The PDK used here is IHP SG13G2 with a modified .lib file: the timing, capacitance and power values were changed, while the .lef, .gds and wire RC files are unchanged. All results below are for the modified .lib, and differ from what the original PDK gives.

<file path="src/rtl/pe_feeder_if.sv">
// Operand-feeder bus: job request, operand RAM read port and array lane outputs.
// master = the feeder, slave = job issuer / RAM / array side.
interface pe_feeder_if #(
  parameter int LANES = 4,
  parameter int AW    = 8,
  parameter int KW    = 8
);
  logic                  start;
  logic [AW-1:0]         base_addr;
  logic [KW-1:0]         k_len;
  logic                  rd_en;
  logic [AW-1:0]         rd_addr;
  logic [LANES-1:0][7:0] rd_data;
  logic [LANES-1:0]      lane_vld;
  logic [LANES-1:0][7:0] lane_data;
  logic                  pe_en;
  logic                  busy;
  logic                  done;

  modport master (
    input  start, base_addr, k_len, rd_data,
    output rd_en, rd_addr, lane_vld, lane_data, pe_en, busy, done
  );

  modport slave (
    output start, base_addr, k_len, rd_data,
    input  rd_en, rd_addr, lane_vld, lane_data, pe_en, busy, done
  );
endinterface

</file>
<file path="src/rtl/pe_feeder.sv">
// Systolic-array edge feeder: reads k_len operand vectors and streams them per lane.
// Optional macro PE_FEEDER_SKEW_EN delays lane i by i cycles for diagonal arrival.
module pe_feeder_lane #(
  parameter int DEPTH = 0
) (
  input  logic       clk,
  input  logic       rst_n,
  input  logic       in_vld,
  input  logic [7:0] in_data,
  output logic       out_vld,
  output logic [7:0] out_data
);
  logic [DEPTH:0]      vld_pipe;
  logic [DEPTH:0][7:0] data_pipe;

  // Data stages only capture on a valid; valid bits always shift.
  always_ff @(posedge clk) begin
    if (!rst_n) begin
      vld_pipe  <= '0;
      data_pipe <= '0;
    end else begin
      vld_pipe[0] <= in_vld;
      if (in_vld) data_pipe[0] <= in_data;
      for (int s = 1; s <= DEPTH; s++) begin
        vld_pipe[s] <= vld_pipe[s-1];
        if (vld_pipe[s-1]) data_pipe[s] <= data_pipe[s-1];
      end
    end
  end

  assign out_vld  = vld_pipe[DEPTH];
  assign out_data = data_pipe[DEPTH];
endmodule

module pe_feeder #(
  parameter int LANES = 4,
  parameter int AW    = 8,
  parameter int KW    = 8
) (
  input  logic        clk,
  input  logic        rst_n,
  pe_feeder_if.master bus
);
`ifdef PE_FEEDER_SKEW_EN
  localparam bit SKEW = 1'b1;
`else
  localparam bit SKEW = 1'b0;
`endif
  // Drain must outlast the deepest lane pipeline before done is raised.
  localparam int DRAIN_LEN = SKEW ? LANES + 1 : 2;
  localparam int DW        = $clog2(DRAIN_LEN + 1);

  typedef enum logic [1:0] {IDLE, READ, DRAIN, DONE} state_t;
  typedef struct packed {
    logic [AW-1:0] base;
    logic [KW-1:0] len;
  } job_t;

  state_t        state, state_nx;
  job_t          job;
  logic [KW-1:0] cnt;
  logic [DW-1:0] dcnt;
  logic          rvld;
  logic          last_rd, last_drain;

  assign last_rd    = (cnt == job.len - KW'(1));
  assign last_drain = (dcnt == DW'(DRAIN_LEN - 1));

  always_ff @(posedge clk) begin
    if (!rst_n) state <= IDLE;
    else        state <= state_nx;
  end

  always_comb begin
    state_nx    = state;
    bus.rd_en   = 1'b0;
    bus.rd_addr = '0;
    bus.pe_en   = 1'b0;
    bus.busy    = 1'b1;
    bus.done    = 1'b0;
    unique case (state)
      IDLE: begin
        bus.busy = 1'b0;
        if (bus.start) state_nx = (bus.k_len != '0) ? READ : DONE;
      end
      READ: begin
        bus.rd_en   = 1'b1;
        bus.rd_addr = job.base + AW'(cnt);
        bus.pe_en   = 1'b1;
        if (last_rd) state_nx = DRAIN;
      end
      DRAIN: begin
        bus.pe_en = 1'b1;
        if (last_drain) state_nx = DONE;
      end
      DONE: begin
        bus.done = 1'b1;
        state_nx = IDLE;
      end
      default: state_nx = IDLE;
    endcase
  end

  always_ff @(posedge clk) begin
    if (!rst_n) begin
      job  <= '0;
      cnt  <= '0;
      dcnt <= '0;
      rvld <= 1'b0;
    end else begin
      // rvld lines up with rd_data, which the RAM returns one cycle after rd_en.
      rvld <= (state == READ);
      if (state == IDLE && bus.start) job <= '{base: bus.base_addr, len: bus.k_len};
      cnt  <= (state == READ  && !last_rd)    ? cnt + KW'(1)  : '0;
      dcnt <= (state == DRAIN && !last_drain) ? dcnt + DW'(1) : '0;
    end
  end

  for (genvar i = 0; i < LANES; i++) begin : g_lane
    pe_feeder_lane #(.DEPTH(SKEW ? i : 0)) u_lane (
      .clk      (clk),
      .rst_n    (rst_n),
      .in_vld   (rvld),
      .in_data  (bus.rd_data[i]),
      .out_vld  (bus.lane_vld[i]),
      .out_data (bus.lane_data[i])
    );
  end
endmodule

</file>
<file path="src/flat_wrapper.sv">
// flat-port wrapper written by rule: the top's interface ports become plain ports
module pe_feeder_flat 
#(
  parameter int LANES = 4,
  parameter int AW    = 8,
  parameter int KW    = 8
)
  (clk, rst_n, bus_start, bus_base_addr, bus_k_len, bus_rd_data, bus_rd_en, bus_rd_addr, bus_lane_vld, bus_lane_data, bus_pe_en, bus_busy, bus_done);
  pe_feeder_if #(.LANES(LANES), .AW(AW), .KW(KW)) bus_i ();
  input  logic clk;
  input  logic rst_n;
  input wire logic [$bits(bus_i.start)-1:0] bus_start;
  input wire logic [$bits(bus_i.base_addr)-1:0] bus_base_addr;
  input wire logic [$bits(bus_i.k_len)-1:0] bus_k_len;
  input wire logic [$bits(bus_i.rd_data)-1:0] bus_rd_data;
  output wire logic [$bits(bus_i.rd_en)-1:0] bus_rd_en;
  output wire logic [$bits(bus_i.rd_addr)-1:0] bus_rd_addr;
  output wire logic [$bits(bus_i.lane_vld)-1:0] bus_lane_vld;
  output wire logic [$bits(bus_i.lane_data)-1:0] bus_lane_data;
  output wire logic [$bits(bus_i.pe_en)-1:0] bus_pe_en;
  output wire logic [$bits(bus_i.busy)-1:0] bus_busy;
  output wire logic [$bits(bus_i.done)-1:0] bus_done;
  assign bus_i.start = bus_start;
  assign bus_i.base_addr = bus_base_addr;
  assign bus_i.k_len = bus_k_len;
  assign bus_i.rd_data = bus_rd_data;
  assign bus_rd_en = bus_i.rd_en;
  assign bus_rd_addr = bus_i.rd_addr;
  assign bus_lane_vld = bus_i.lane_vld;
  assign bus_lane_data = bus_i.lane_data;
  assign bus_pe_en = bus_i.pe_en;
  assign bus_busy = bus_i.busy;
  assign bus_done = bus_i.done;
  pe_feeder #(.LANES(LANES), .AW(AW), .KW(KW)) u_core (.clk(clk), .rst_n(rst_n), .bus(bus_i));
endmodule
</file>
<file path="config.mk">
export PLATFORM = ihp-sg13g2
export DESIGN_NAME = pe_feeder_flat
export DESIGN_NICKNAME = d
export VERILOG_FILES = /design/src/rtl/pe_feeder_if.sv /design/src/rtl/pe_feeder.sv /design/src/flat_wrapper.sv
export SDC_FILE = /design/constraint.sdc
export NUM_CORES = 1
export LEC_CHECK = 0
export ABC_AREA = 1
export ABC_CLOCK_PERIOD_IN_PS = 2500
export CAP_MARGIN = 20
export CORE_ASPECT_RATIO = 1.75
export CORE_UTILIZATION = 62
export DETAILED_ROUTE_END_ITERATION = 10
export DONT_BUFFER_PORTS = 1
export GPL_ROUTABILITY_DRIVEN = 0
export LIB_FILES = /design/modified/sg13g2_stdcell_typ_1p20V_25C.lib
export PLACE_DENSITY = 0.93
export SLEW_MARGIN = 20
export SYNTH_ARGS = -nofsm -noshare
export SYNTH_HDL_FRONTEND = slang
export SYNTH_SLANG_ARGS = --single-unit
</file>
<file path="constraint.sdc">
create_clock -name clk -period 2.5 [get_ports clk]
set_input_delay 0.5 -clock clk [delete_from_list [all_inputs] [get_ports clk]]
set_output_delay 0.5 -clock clk [all_outputs]
set_load 0.05 [all_outputs]
</file>
<file path="ihp-sg13g2_excerpts/config.mk">
# Excerpt of ihp-sg13g2/config.mk
# A value set with ?= is a default, which the design's own settings replace.
export DONT_USE_CELLS += \
sg13g2_lgcp_1 \
sg13g2_sighold \
sg13g2_slgcp_1 \
sg13g2_dfrbp_2
export IO_PLACER_V ?= Metal2
export IO_PLACER_H ?= Metal3
export CORE_MARGIN ?= 17.5
export PLACE_DENSITY ?= 0.65
export MIN_ROUTING_LAYER    ?= Metal2
export MAX_ROUTING_LAYER    ?= Metal5
</file>
<file path="ihp-sg13g2_excerpts/tech.lef">
# Excerpt of ihp-sg13g2/lef/sg13g2_tech.lef
LAYER Metal2
  TYPE ROUTING ;
  DIRECTION VERTICAL ;
  PITCH 0.48 ;
  WIDTH 0.20 ;
END Metal2
LAYER Metal3
  TYPE ROUTING ;
  DIRECTION HORIZONTAL ;
  PITCH 0.42 ;
  WIDTH 0.20 ;
END Metal3
LAYER Metal4
  TYPE ROUTING ;
  DIRECTION VERTICAL ;
  PITCH 0.48 ;
  WIDTH 0.20 ;
END Metal4
LAYER Metal5
  TYPE ROUTING ;
  DIRECTION HORIZONTAL ;
  PITCH 0.42 ;
  WIDTH 0.20 ;
END Metal5
# Excerpt of ihp-sg13g2/lef/sg13g2_stdcell.lef
SITE CoreSite
  CLASS CORE ;
  SIZE 0.48 BY 3.78 ;
END CoreSite
</file>
<file path="ihp-sg13g2_excerpts/setRC.tcl">
# Excerpt of ihp-sg13g2/setRC.tcl
# Resistance in kohm and capacitance in pF, per um of wire. Final timing uses extracted values instead.
set_layer_rc -layer Metal2 -resistance 2.53519E-03 -capacitance 1.69121E-04
set_layer_rc -layer Metal3 -resistance 1.54329E-03 -capacitance 1.82832E-04
set_layer_rc -layer Metal4 -resistance 6.31424E-04 -capacitance 1.66454E-04
set_layer_rc -layer Metal5 -resistance 6.84051E-04 -capacitance 8.57431E-05
set_wire_rc -signal -resistance 2.07259E-03 -capacitance 1.73072E-04
set_wire_rc -clock -resistance 2.48603E-03 -capacitance 1.44812E-04
</file>
<file path="ihp-sg13g2_excerpts/modified/cells.lib">
/* modified .lib: these are not the original PDK's values */
/* Excerpt of the modified library that the flow read. Cells: for some kinds of gate, the type with
   the most total area after synthesis. Some cells of the worst setup path after synthesis are
   included. Delay tables are given for some arcs of that path, cut to the rows and columns near its
   slews and loads. Further tables are examples, with their first few index points only. Everything
   else is left out. */
/* /design/modified/sg13g2_stdcell_typ_1p20V_25C.lib (modified) */
library (sg13g2_stdcell_typ_1p20V_25C) {
  delay_model : table_lookup;
  capacitive_load_unit (1,pf);
  leakage_power_unit : "1pW";
  time_unit : "1ns";
  voltage_unit : "1V";
  input_threshold_pct_fall : 50;
  input_threshold_pct_rise : 50;
  nom_voltage : 1.2;
  output_threshold_pct_fall : 50;
  output_threshold_pct_rise : 50;
  slew_lower_threshold_pct_fall : 20;
  slew_lower_threshold_pct_rise : 20;
  slew_upper_threshold_pct_fall : 80;
  slew_upper_threshold_pct_rise : 80;
  power_lut_template (POWER_7x7ds1) {
    variable_1 : input_transition_time;
    variable_2 : total_output_net_capacitance;
  }
  lu_table_template (TIMING_DELAY_7x7ds1) {
    variable_1 : input_net_transition;
    variable_2 : total_output_net_capacitance;
  }
  power_lut_template (passive_POWER_7x1ds1) {
    variable_1 : input_transition_time;
  }
  cell (sg13g2_a21oi_1) {
    area : 9.072;
    cell_leakage_power : 144.241;
    pin (Y) {
      direction : "output";
      function : "!((A1*A2)+B1)";
      timing () {
        related_pin : "A1";
        timing_sense : negative_unate;
        timing_type : combinational;
        cell_rise (TIMING_DELAY_7x7ds1) {
          index_1 ("0.0186, 0.0966, 0.174");
          index_2 ("0.001, 0.0234, 0.039");
          values ( \
            "0.0548849, 0.209083, 0.314421", \
            "0.0849979, 0.24706, 0.352894", \
            "0.101482, 0.278989, 0.38617" \
          );
        }
      }
      internal_power () {
        related_pin : "B1";
        rise_power (POWER_7x7ds1) {
          index_1 ("0.0186, 0.0966, 0.174");
          index_2 ("0.001, 0.0234, 0.039");
          values ( \
            "0.0019843, 0.00238021, 0.00234369", \
            "0.00193171, 0.00216001, 0.00220251", \
            "0.00206797, 0.00209228, 0.00214493" \
          );
        }
      }
    }
    pin (A1) {
      direction : "input";
      capacitance : 0.00244128;
    }
    pin (A2) {
      direction : "input";
      capacitance : 0.00247009;
    }
    pin (B1) {
      direction : "input";
      capacitance : 0.00233141;
    }
  }
  cell (sg13g2_buf_1) {
    area : 7.2576;
    cell_leakage_power : 180.92;
    pin (X) {
      direction : "output";
      function : "A";
      timing () {
        related_pin : "A";
        timing_sense : positive_unate;
        timing_type : combinational;
        cell_rise (TIMING_DELAY_7x7ds1) {
          index_1 ("0.0186, 0.0966");
          index_2 ("0.001, 0.0234, 0.039");
          values ( \
            "0.053677, 0.12454, 0.171602", \
            "0.0896122, 0.161166, 0.208305" \
          );
        }
      }
    }
    pin (A) {
      direction : "input";
      capacitance : 0.00183335;
    }
  }
  cell (sg13g2_dfrbpq_1) {
    area : 48.9888;
    cell_leakage_power : 581.988;
    pin (Q) {
      direction : "output";
      function : "IQ";
      timing () {
        related_pin : "CLK";
        timing_sense : non_unate;
        timing_type : rising_edge;
        cell_rise (TIMING_DELAY_7x7ds1) {
          index_1 ("0.0186, 0.0966, 0.174");
          index_2 ("0.001, 0.0234");
          values ( \
            "0.226652, 0.321256", \
            "0.28113, 0.376568", \
            "0.31835, 0.413612" \
          );
        }
      }
    }
    pin (CLK) {
      direction : "input";
      capacitance : 0.00229883;
      internal_power () {
        rise_power (passive_POWER_7x1ds1) {
          index_1 ("0.0186, 0.0966, 0.174");
          values ( \
            "0.0123724, 0.0119398, 0.0119693" \
          );
        }
      }
    }
    pin (D) {
      direction : "input";
      capacitance : 0.00117828;
    }
    pin (RESET_B) {
      direction : "input";
      capacitance : 0.00422193;
    }
    ff (IQ,IQN) {
      clear : "RESET_B'";
      clocked_on : "CLK";
      next_state : "D";
    }
  }
  cell (sg13g2_inv_1) {
    area : 5.4432;
    cell_leakage_power : 84.4243;
    pin (Y) {
      direction : "output";
      function : "!(A)";
      timing () {
        related_pin : "A";
        timing_sense : negative_unate;
        timing_type : combinational;
        cell_fall (TIMING_DELAY_7x7ds1) {
          index_1 ("0.0186, 0.0966, 0.174");
          index_2 ("0.001, 0.0234, 0.039");
          values ( \
            "0.0345978, 0.125538, 0.185498", \
            "0.0690505, 0.205059, 0.270539", \
            "0.0877078, 0.264297, 0.341339" \
          );
        }
      }
    }
    pin (A) {
      direction : "input";
      capacitance : 0.00220794;
    }
  }
  cell (sg13g2_inv_2) {
    area : 7.2576;
    pin (Y) {
      direction : "output";
      function : "!(A)";
      timing () {
        related_pin : "A";
        timing_sense : negative_unate;
        timing_type : combinational;
        cell_fall (TIMING_DELAY_7x7ds1) {
          index_1 ("0.6408, 1.263");
          index_2 ("0.001, 0.0468, 0.078");
          values ( \
            "0.119706, 0.481597, 0.61663", \
            "0.153732, 0.662033, 0.855528" \
          );
        }
      }
    }
    pin (A) {
      direction : "input";
      capacitance : 0.00436966;
    }
  }
  cell (sg13g2_nand2_1) {
    area : 7.2576;
    cell_leakage_power : 80.4331;
    pin (Y) {
      direction : "output";
      function : "!(A*B)";
      timing () {
        related_pin : "A";
        timing_sense : negative_unate;
        timing_type : combinational;
        cell_rise (TIMING_DELAY_7x7ds1) {
          index_1 ("0.0186, 0.0966, 0.174");
          index_2 ("0.001, 0.0234");
          values ( \
            "0.0422555, 0.16156", \
            "0.0812924, 0.240894", \
            "0.100773, 0.303753" \
          );
        }
      }
    }
    pin (A) {
      direction : "input";
      capacitance : 0.00259734;
    }
    pin (B) {
      direction : "input";
      capacitance : 0.00268031;
    }
  }
  cell (sg13g2_nor2_1) {
    area : 7.2576;
    cell_leakage_power : 89.5574;
    pin (Y) {
      direction : "output";
      function : "!(A+B)";
      timing () {
        related_pin : "B";
        timing_sense : negative_unate;
        timing_type : combinational;
        cell_rise (TIMING_DELAY_7x7ds1) {
          index_1 ("0.0186, 0.0966");
          index_2 ("0.039, 0.0648");
          values ( \
            "0.358588, 0.564594", \
            "0.4078, 0.6146" \
          );
        }
      }
      internal_power () {
        related_pin : "B";
        rise_power (POWER_7x7ds1) {
          index_1 ("0.0186, 0.0966");
          index_2 ("0.001, 0.0234, 0.039");
          values ( \
            "0.00234026, 0.00277798, 0.00278061", \
            "0.00225287, 0.00251261, 0.00254983" \
          );
        }
      }
    }
    pin (A) {
      direction : "input";
      capacitance : 0.00297987;
    }
    pin (B) {
      direction : "input";
      capacitance : 0.00286068;
    }
  }
  cell (sg13g2_nor3_1) {
    area : 9.072;
    pin (Y) {
      direction : "output";
      function : "!(A+B+C)";
      timing () {
        related_pin : "A";
        timing_sense : negative_unate;
        timing_type : combinational;
        cell_rise (TIMING_DELAY_7x7ds1) {
          index_1 ("0.0966, 0.174, 0.3294");
          index_2 ("0.039, 0.0648");
          values ( \
            "0.611533, 0.925919", \
            "0.641992, 0.956487", \
            "0.699946, 1.01514" \
          );
        }
      }
    }
    pin (A) {
      direction : "input";
      capacitance : 0.00295076;
    }
    pin (B) {
      direction : "input";
      capacitance : 0.00296181;
    }
    pin (C) {
      direction : "input";
      capacitance : 0.00284078;
    }
  }
  cell (sg13g2_o21ai_1) {
    area : 9.072;
    cell_leakage_power : 174.763;
    pin (Y) {
      direction : "output";
      function : "!((A1+A2)*B1)";
      timing () {
        related_pin : "A1";
        timing_sense : negative_unate;
        timing_type : combinational;
        cell_rise (TIMING_DELAY_7x7ds1) {
          index_1 ("0.0186, 0.0966, 0.174");
          index_2 ("0.001, 0.0234, 0.039");
          values ( \
            "0.0848887, 0.284006, 0.42035", \
            "0.121092, 0.325161, 0.461863", \
            "0.144633, 0.360382, 0.497585" \
          );
        }
      }
    }
    pin (A1) {
      direction : "input";
      capacitance : 0.00320297;
    }
    pin (A2) {
      direction : "input";
      capacitance : 0.00317357;
    }
    pin (B1) {
      direction : "input";
      capacitance : 0.00304915;
    }
  }
  cell (sg13g2_or4_1) {
    area : 14.5152;
    cell_leakage_power : 183.681;
    pin (X) {
      direction : "output";
      function : "(A+B+C+D)";
      timing () {
        related_pin : "A";
        timing_sense : positive_unate;
        timing_type : combinational;
        cell_rise (TIMING_DELAY_7x7ds1) {
          index_1 ("0.0186, 0.0966, 0.174");
          index_2 ("0.001, 0.0234, 0.039");
          values ( \
            "0.114159, 0.231853, 0.306525", \
            "0.186965, 0.304399, 0.379097", \
            "0.237274, 0.356796, 0.431222" \
          );
        }
      }
    }
    pin (A) {
      direction : "input";
      capacitance : 0.00214792;
    }
    pin (B) {
      direction : "input";
      capacitance : 0.00207263;
    }
    pin (C) {
      direction : "input";
      capacitance : 0.00204544;
    }
    pin (D) {
      direction : "input";
      capacitance : 0.0019773;
    }
  }
  cell (sg13g2_tiehi) {
    area : 7.2576;
    cell_leakage_power : 84.1958;
    pin (L_HI) {
      direction : "output";
      function : "1";
    }
  }
  cell (sg13g2_xnor2_1) {
    area : 14.5152;
    cell_leakage_power : 206.453;
    pin (Y) {
      direction : "output";
      function : "!(A^B)";
      timing () {
        related_pin : "A";
        timing_sense : non_unate;
        timing_type : combinational;
        cell_rise (TIMING_DELAY_7x7ds1) {
          index_1 ("0.0186, 0.0966");
          index_2 ("0.001, 0.0234");
          values ( \
            "0.0576599, 0.1976", \
            "0.0868541, 0.231698" \
          );
        }
      }
    }
    pin (A) {
      direction : "input";
      capacitance : 0.00466609;
    }
    pin (B) {
      direction : "input";
      capacitance : 0.0042233;
    }
  }
}
</file>
(results with the modified .lib)
# The excerpt's cells in the synthesized netlist
synth_cells_by_type:
  columns: ["lib_cell", "count", "area_um2"]
  rows:
  - ["dfrbpq_1", 62, 3037.3]
  - ["a21oi_1", 44, 399.2]
  - ["nor2_1", 49, 355.6]
  - ["o21ai_1", 36, 326.6]
  - ["xnor2_1", 21, 304.8]
  - ["inv_1", 49, 266.7]
  - ["nor3_1", 23, 208.7]
  - ["buf_1", 20, 145.2]
  - ["nand2_1", 11, 79.8]
  - ["or4_1", 1, 14.5]
  - ["inv_2", 1, 7.3]
  - ["tiehi", 1, 7.3]
  - ["other types (11)", 43, 489.9]
  - ["total", 361, 5642.8]

# Cell delays on the worst setup path before layout
# Ideal clock, no wire load.
synth_launch:
  kind: "flip-flop to output port"
  launch_clock_arrival_ns: 0.0000
synth_arcs:
  columns: ["lib_cell", "pins", "edge_in_out", "input_transition_ns", "output_load_pF", "cell_delay_ns", "t_out_ns"]
  rows:
  - ["dfrbpq_1", "CLK->Q", "rise->rise", 0.0000, 0.0052, 0.2314, 0.2314]
  - ["inv_1", "A->Y", "rise->fall", 0.0482, 0.0106, 0.0940, 0.3254]
  - ["nor2_1", "B->Y", "fall->rise", 0.0758, 0.0607, 0.5686, 0.8940]
  - ["inv_2", "A->Y", "rise->fall", 0.7049, 0.0256, 0.3260, 1.2199]
  - ["nor3_1", "A->Y", "fall->rise", 0.2632, 0.0500, 0.8095, 2.0294]
synth_capture:
  arrival_time_ns: 2.0294
  required_time_ns: 2.0000
  setup_slack_ns: -0.0294

(results with the modified .lib)
==> results.sh <==
export IMPL_finClkSkew_ns=0.00617
export IMPL_worstSetupPathType="reg2out"
export IMPL_start_util_pct=63.2
export IMPL_synth_area_leaders="dfrbpq_1 (54%), a21oi_1 (7.1%), nor2_1 (6.3%)"
export IMPL_drtAntennaViolNets=0
export IMPL_hold_slack_ns=0.288
export IMPL_period_share_pct=102
export IMPL_period_minus_slack_ns=2.56
export IMPL_rsz0062_at_grt="true"
export IMPL_htreeDepth=4
export IMPL_ys_types=23
export IMPL_nNetsFinal=520
export IMPL_area_growth_pct=20.3
export IMPL_finalPower_mw=3.44
export IMPL_ys_seq_area_share_pct=53.8
export IMPL_start_kind="register"
export IMPL_drv_slew=0
export IMPL_clk_latency_ns=0.33
export IMPL_multiInputGateArea_mm2=0.00218
export IMPL_violations="fanout limit, setup timing"
export IMPL_fmax_mhz=391
export IMPL_rows=33
export IMPL_synth_area_mm2=0.00564
export IMPL_critPathMaxFanout=3
export IMPL_clkTransAtPathRegs_ns=0.03
export IMPL_ioPinCount=99
export IMPL_drv_fanout=1
export IMPL_synth_top_area_cell="dfrbpq_1"
export IMPL_drcViolationCount=0
export IMPL_dp_hpwl_um=8220
export IMPL_p_per_area_mw_per_mm2=506
export IMPL_first_iter_violations=191
export IMPL_synth_cells=361
export IMPL_grt_pass1_vias=2610
export IMPL_avgRoutedWirePerCell_um=23.9
export IMPL_synth_most_common_cell="dfrbpq_1"
export IMPL_dpl_worst_slack_ns=0.109
export IMPL_arrival_ns=2.06
export IMPL_status="finished with violations"
export IMPL_drt_total_wl_um=11200
export IMPL_peakVddDrop_mv=3.62
export IMPL_synthTopCellsByCount="dfrbpq_1 (62), inv_1 (49), nor2_1 (49), a21oi_1 (44), o21ai_1 (36)"
export IMPL_r2r_slack_ns=0.19
export IMPL_slew_headroom_pct=64.6
export IMPL_grt_usage_pct=9.41
export IMPL_grt_pass1_wl_um=17400
export IMPL_hold_class="in2reg"
export IMPL_grt_antenna_before_repair=0
export IMPL_cts_tree="built"
export IMPL_clockBufferDepth=2
export IMPL_cts_made_buffers=17
export IMPL_ctsHoldBuffers=0
export IMPL_die_w_um=107
export IMPL_cp_required_ns=2.00
export IMPL_drive_gt1_share_pct=12.4
export IMPL_insertedDiodeCount=0
export IMPL_cts_sinks=62
export IMPL_ys_ff_latch=62
export IMPL_avgSynthCellArea_um2=15.6
export IMPL_end_kind="output pin"
export IMPL_numPortBuffers=0
export IMPL_core_area_mm2=0.00892
export IMPL_finalHoldViolations=0
export IMPL_synthFlopType="dfrbpq_1"
export IMPL_max_cap_violations=0
export IMPL_die_y_um=161
export IMPL_tns_ns=-0.0728
export IMPL_yosys_area_top_type_share_pct=53.8
export IMPL_leakagePower_nw=245
export IMPL_root_buffer="buf_4"
export IMPL_ff_latch_area_mm2=0.00304
export IMPL_dr_pass1_iters=4
export IMPL_yosysWarnings=1
export IMPL_setup_ws_ns=-0.0571
export IMPL_taps=0
export IMPL_tightest_slew_ns=0.888
export IMPL_avgViaCountPerCell=5.58
export IMPL_setup_viol=2
export IMPL_dieArea_mm2=0.0173
export IMPL_grt_ovfl_total=0
export IMPL_vias=2616
export IMPL_fill_cells=354
export IMPL_grt_max_degree=35
[timing repair]
item                                    in CTS  in global routing
pin swaps                                    5                  6
gates resized for setup                     10                 14
setup buffers                               17                  5
endpoints found under the setup margin       3                  4
cloned                                       0                  0
[worst max-delay path, stage by stage, from the launching register on]
cell	delay [ns]
dfrbpq_2	0.29
xnor2_1	0.15
nor2_2	0.11
nor2b_2	0.11
a21oi_2	0.12
a21oi_2	0.11
nor2_2	0.07
o21ai_1	0.13
buf_2	0.13
a21oi_2	0.07
nor2b_1	0.12
xnor2_1	0.13
nor2_2	0.08
buf_8	0.12
[flip-flops by register name (all words and copies together), names as in the netlist]
register,count
u_core.state,2
u_core.g_lane.u_lane.out_data,32
u_core.job,16
u_core.g_lane.u_lane.out_vld,1
u_core.rvld,1
u_core.cnt,8
u_core.dcnt,2
[worst paths after layout]
path / startpoint / cells after the start / end
setup / recovery: u_core.job[9] / 13 / bus_rd_addr[7]
hold / removal: rst_n / 2 / u_core.g_lane[2].u_lane.out_data[6]
setup reg to reg: u_core.cnt[0] / 8 / u_core.cnt[6]
hold reg to reg: u_core.dcnt[0] / 1 / u_core.dcnt[0]
[cell families (layout without fill, tap and decap cells)]
logic type,count (synthesis),after routing,synth area share (%)
simple gates,118,118,17.8
buf+inv,72,119,8.17
flops,62,62,53.8
xor+xnor,26,26,6.69
other cells,1,62,0.129
compound gates,82,82,13.4
[layout make-up]
type                    instances  area share, %
flip-flops and latches         62           44.8
tie cells                      62           6.63
clock inverters                 2          0.160
inverters                      51           4.36
multi-input cells             226           32.1
repair buffers                 49           6.20
clock buffers                  17           5.77
[routing by layer]
| layer | routed length, um | vias to the layer above | GRT usage (%) |
|---|---|---|---|
| Metal1 | - | 1351 | - |
| Metal2 | 6670 | 1180 | 26.1 |
| Metal3 | 4030 | 82 | 12.4 |
| Metal4 | 507 | 3 | 0.592 |
| Metal5 | 14 | - | 0 |
[per-stage QoR]
stage          area [um2]  cells  utilization (%)
6_report             6790    469             76.1
4_1_cts              6720    469             75.4
5_1_grt              6790    469             76.1
3_5_place_dp         6160    433             69.1
3_3_place_gp         6160    433             69.1
2_1_floorplan        6090    422                -
[placed cells by master, fill, tap and decap left out, drive strengths merged]
cell type  netlist  final
a21oi           46     46
nand2b           2      2
nand3            2      2
nor2            59     59
o21ai           36     36
nor3            25     25
or4              1      1
tiehi            1     62
xor2             5      5
inv             51     53
buf             21     66
nor2b           17     17
nand2           12     12
dfrbpq          62     62
xnor2           21     21
[power breakdown]
part	switching (mW)	total, mW	internal (mW)
clock	0.236	0.765	0.529
sequential	0.257	2.05	1.79
combinational	0.398	0.623	0.225
total	0.892	3.44	2.55
Power figures use the tool's default switching activity.
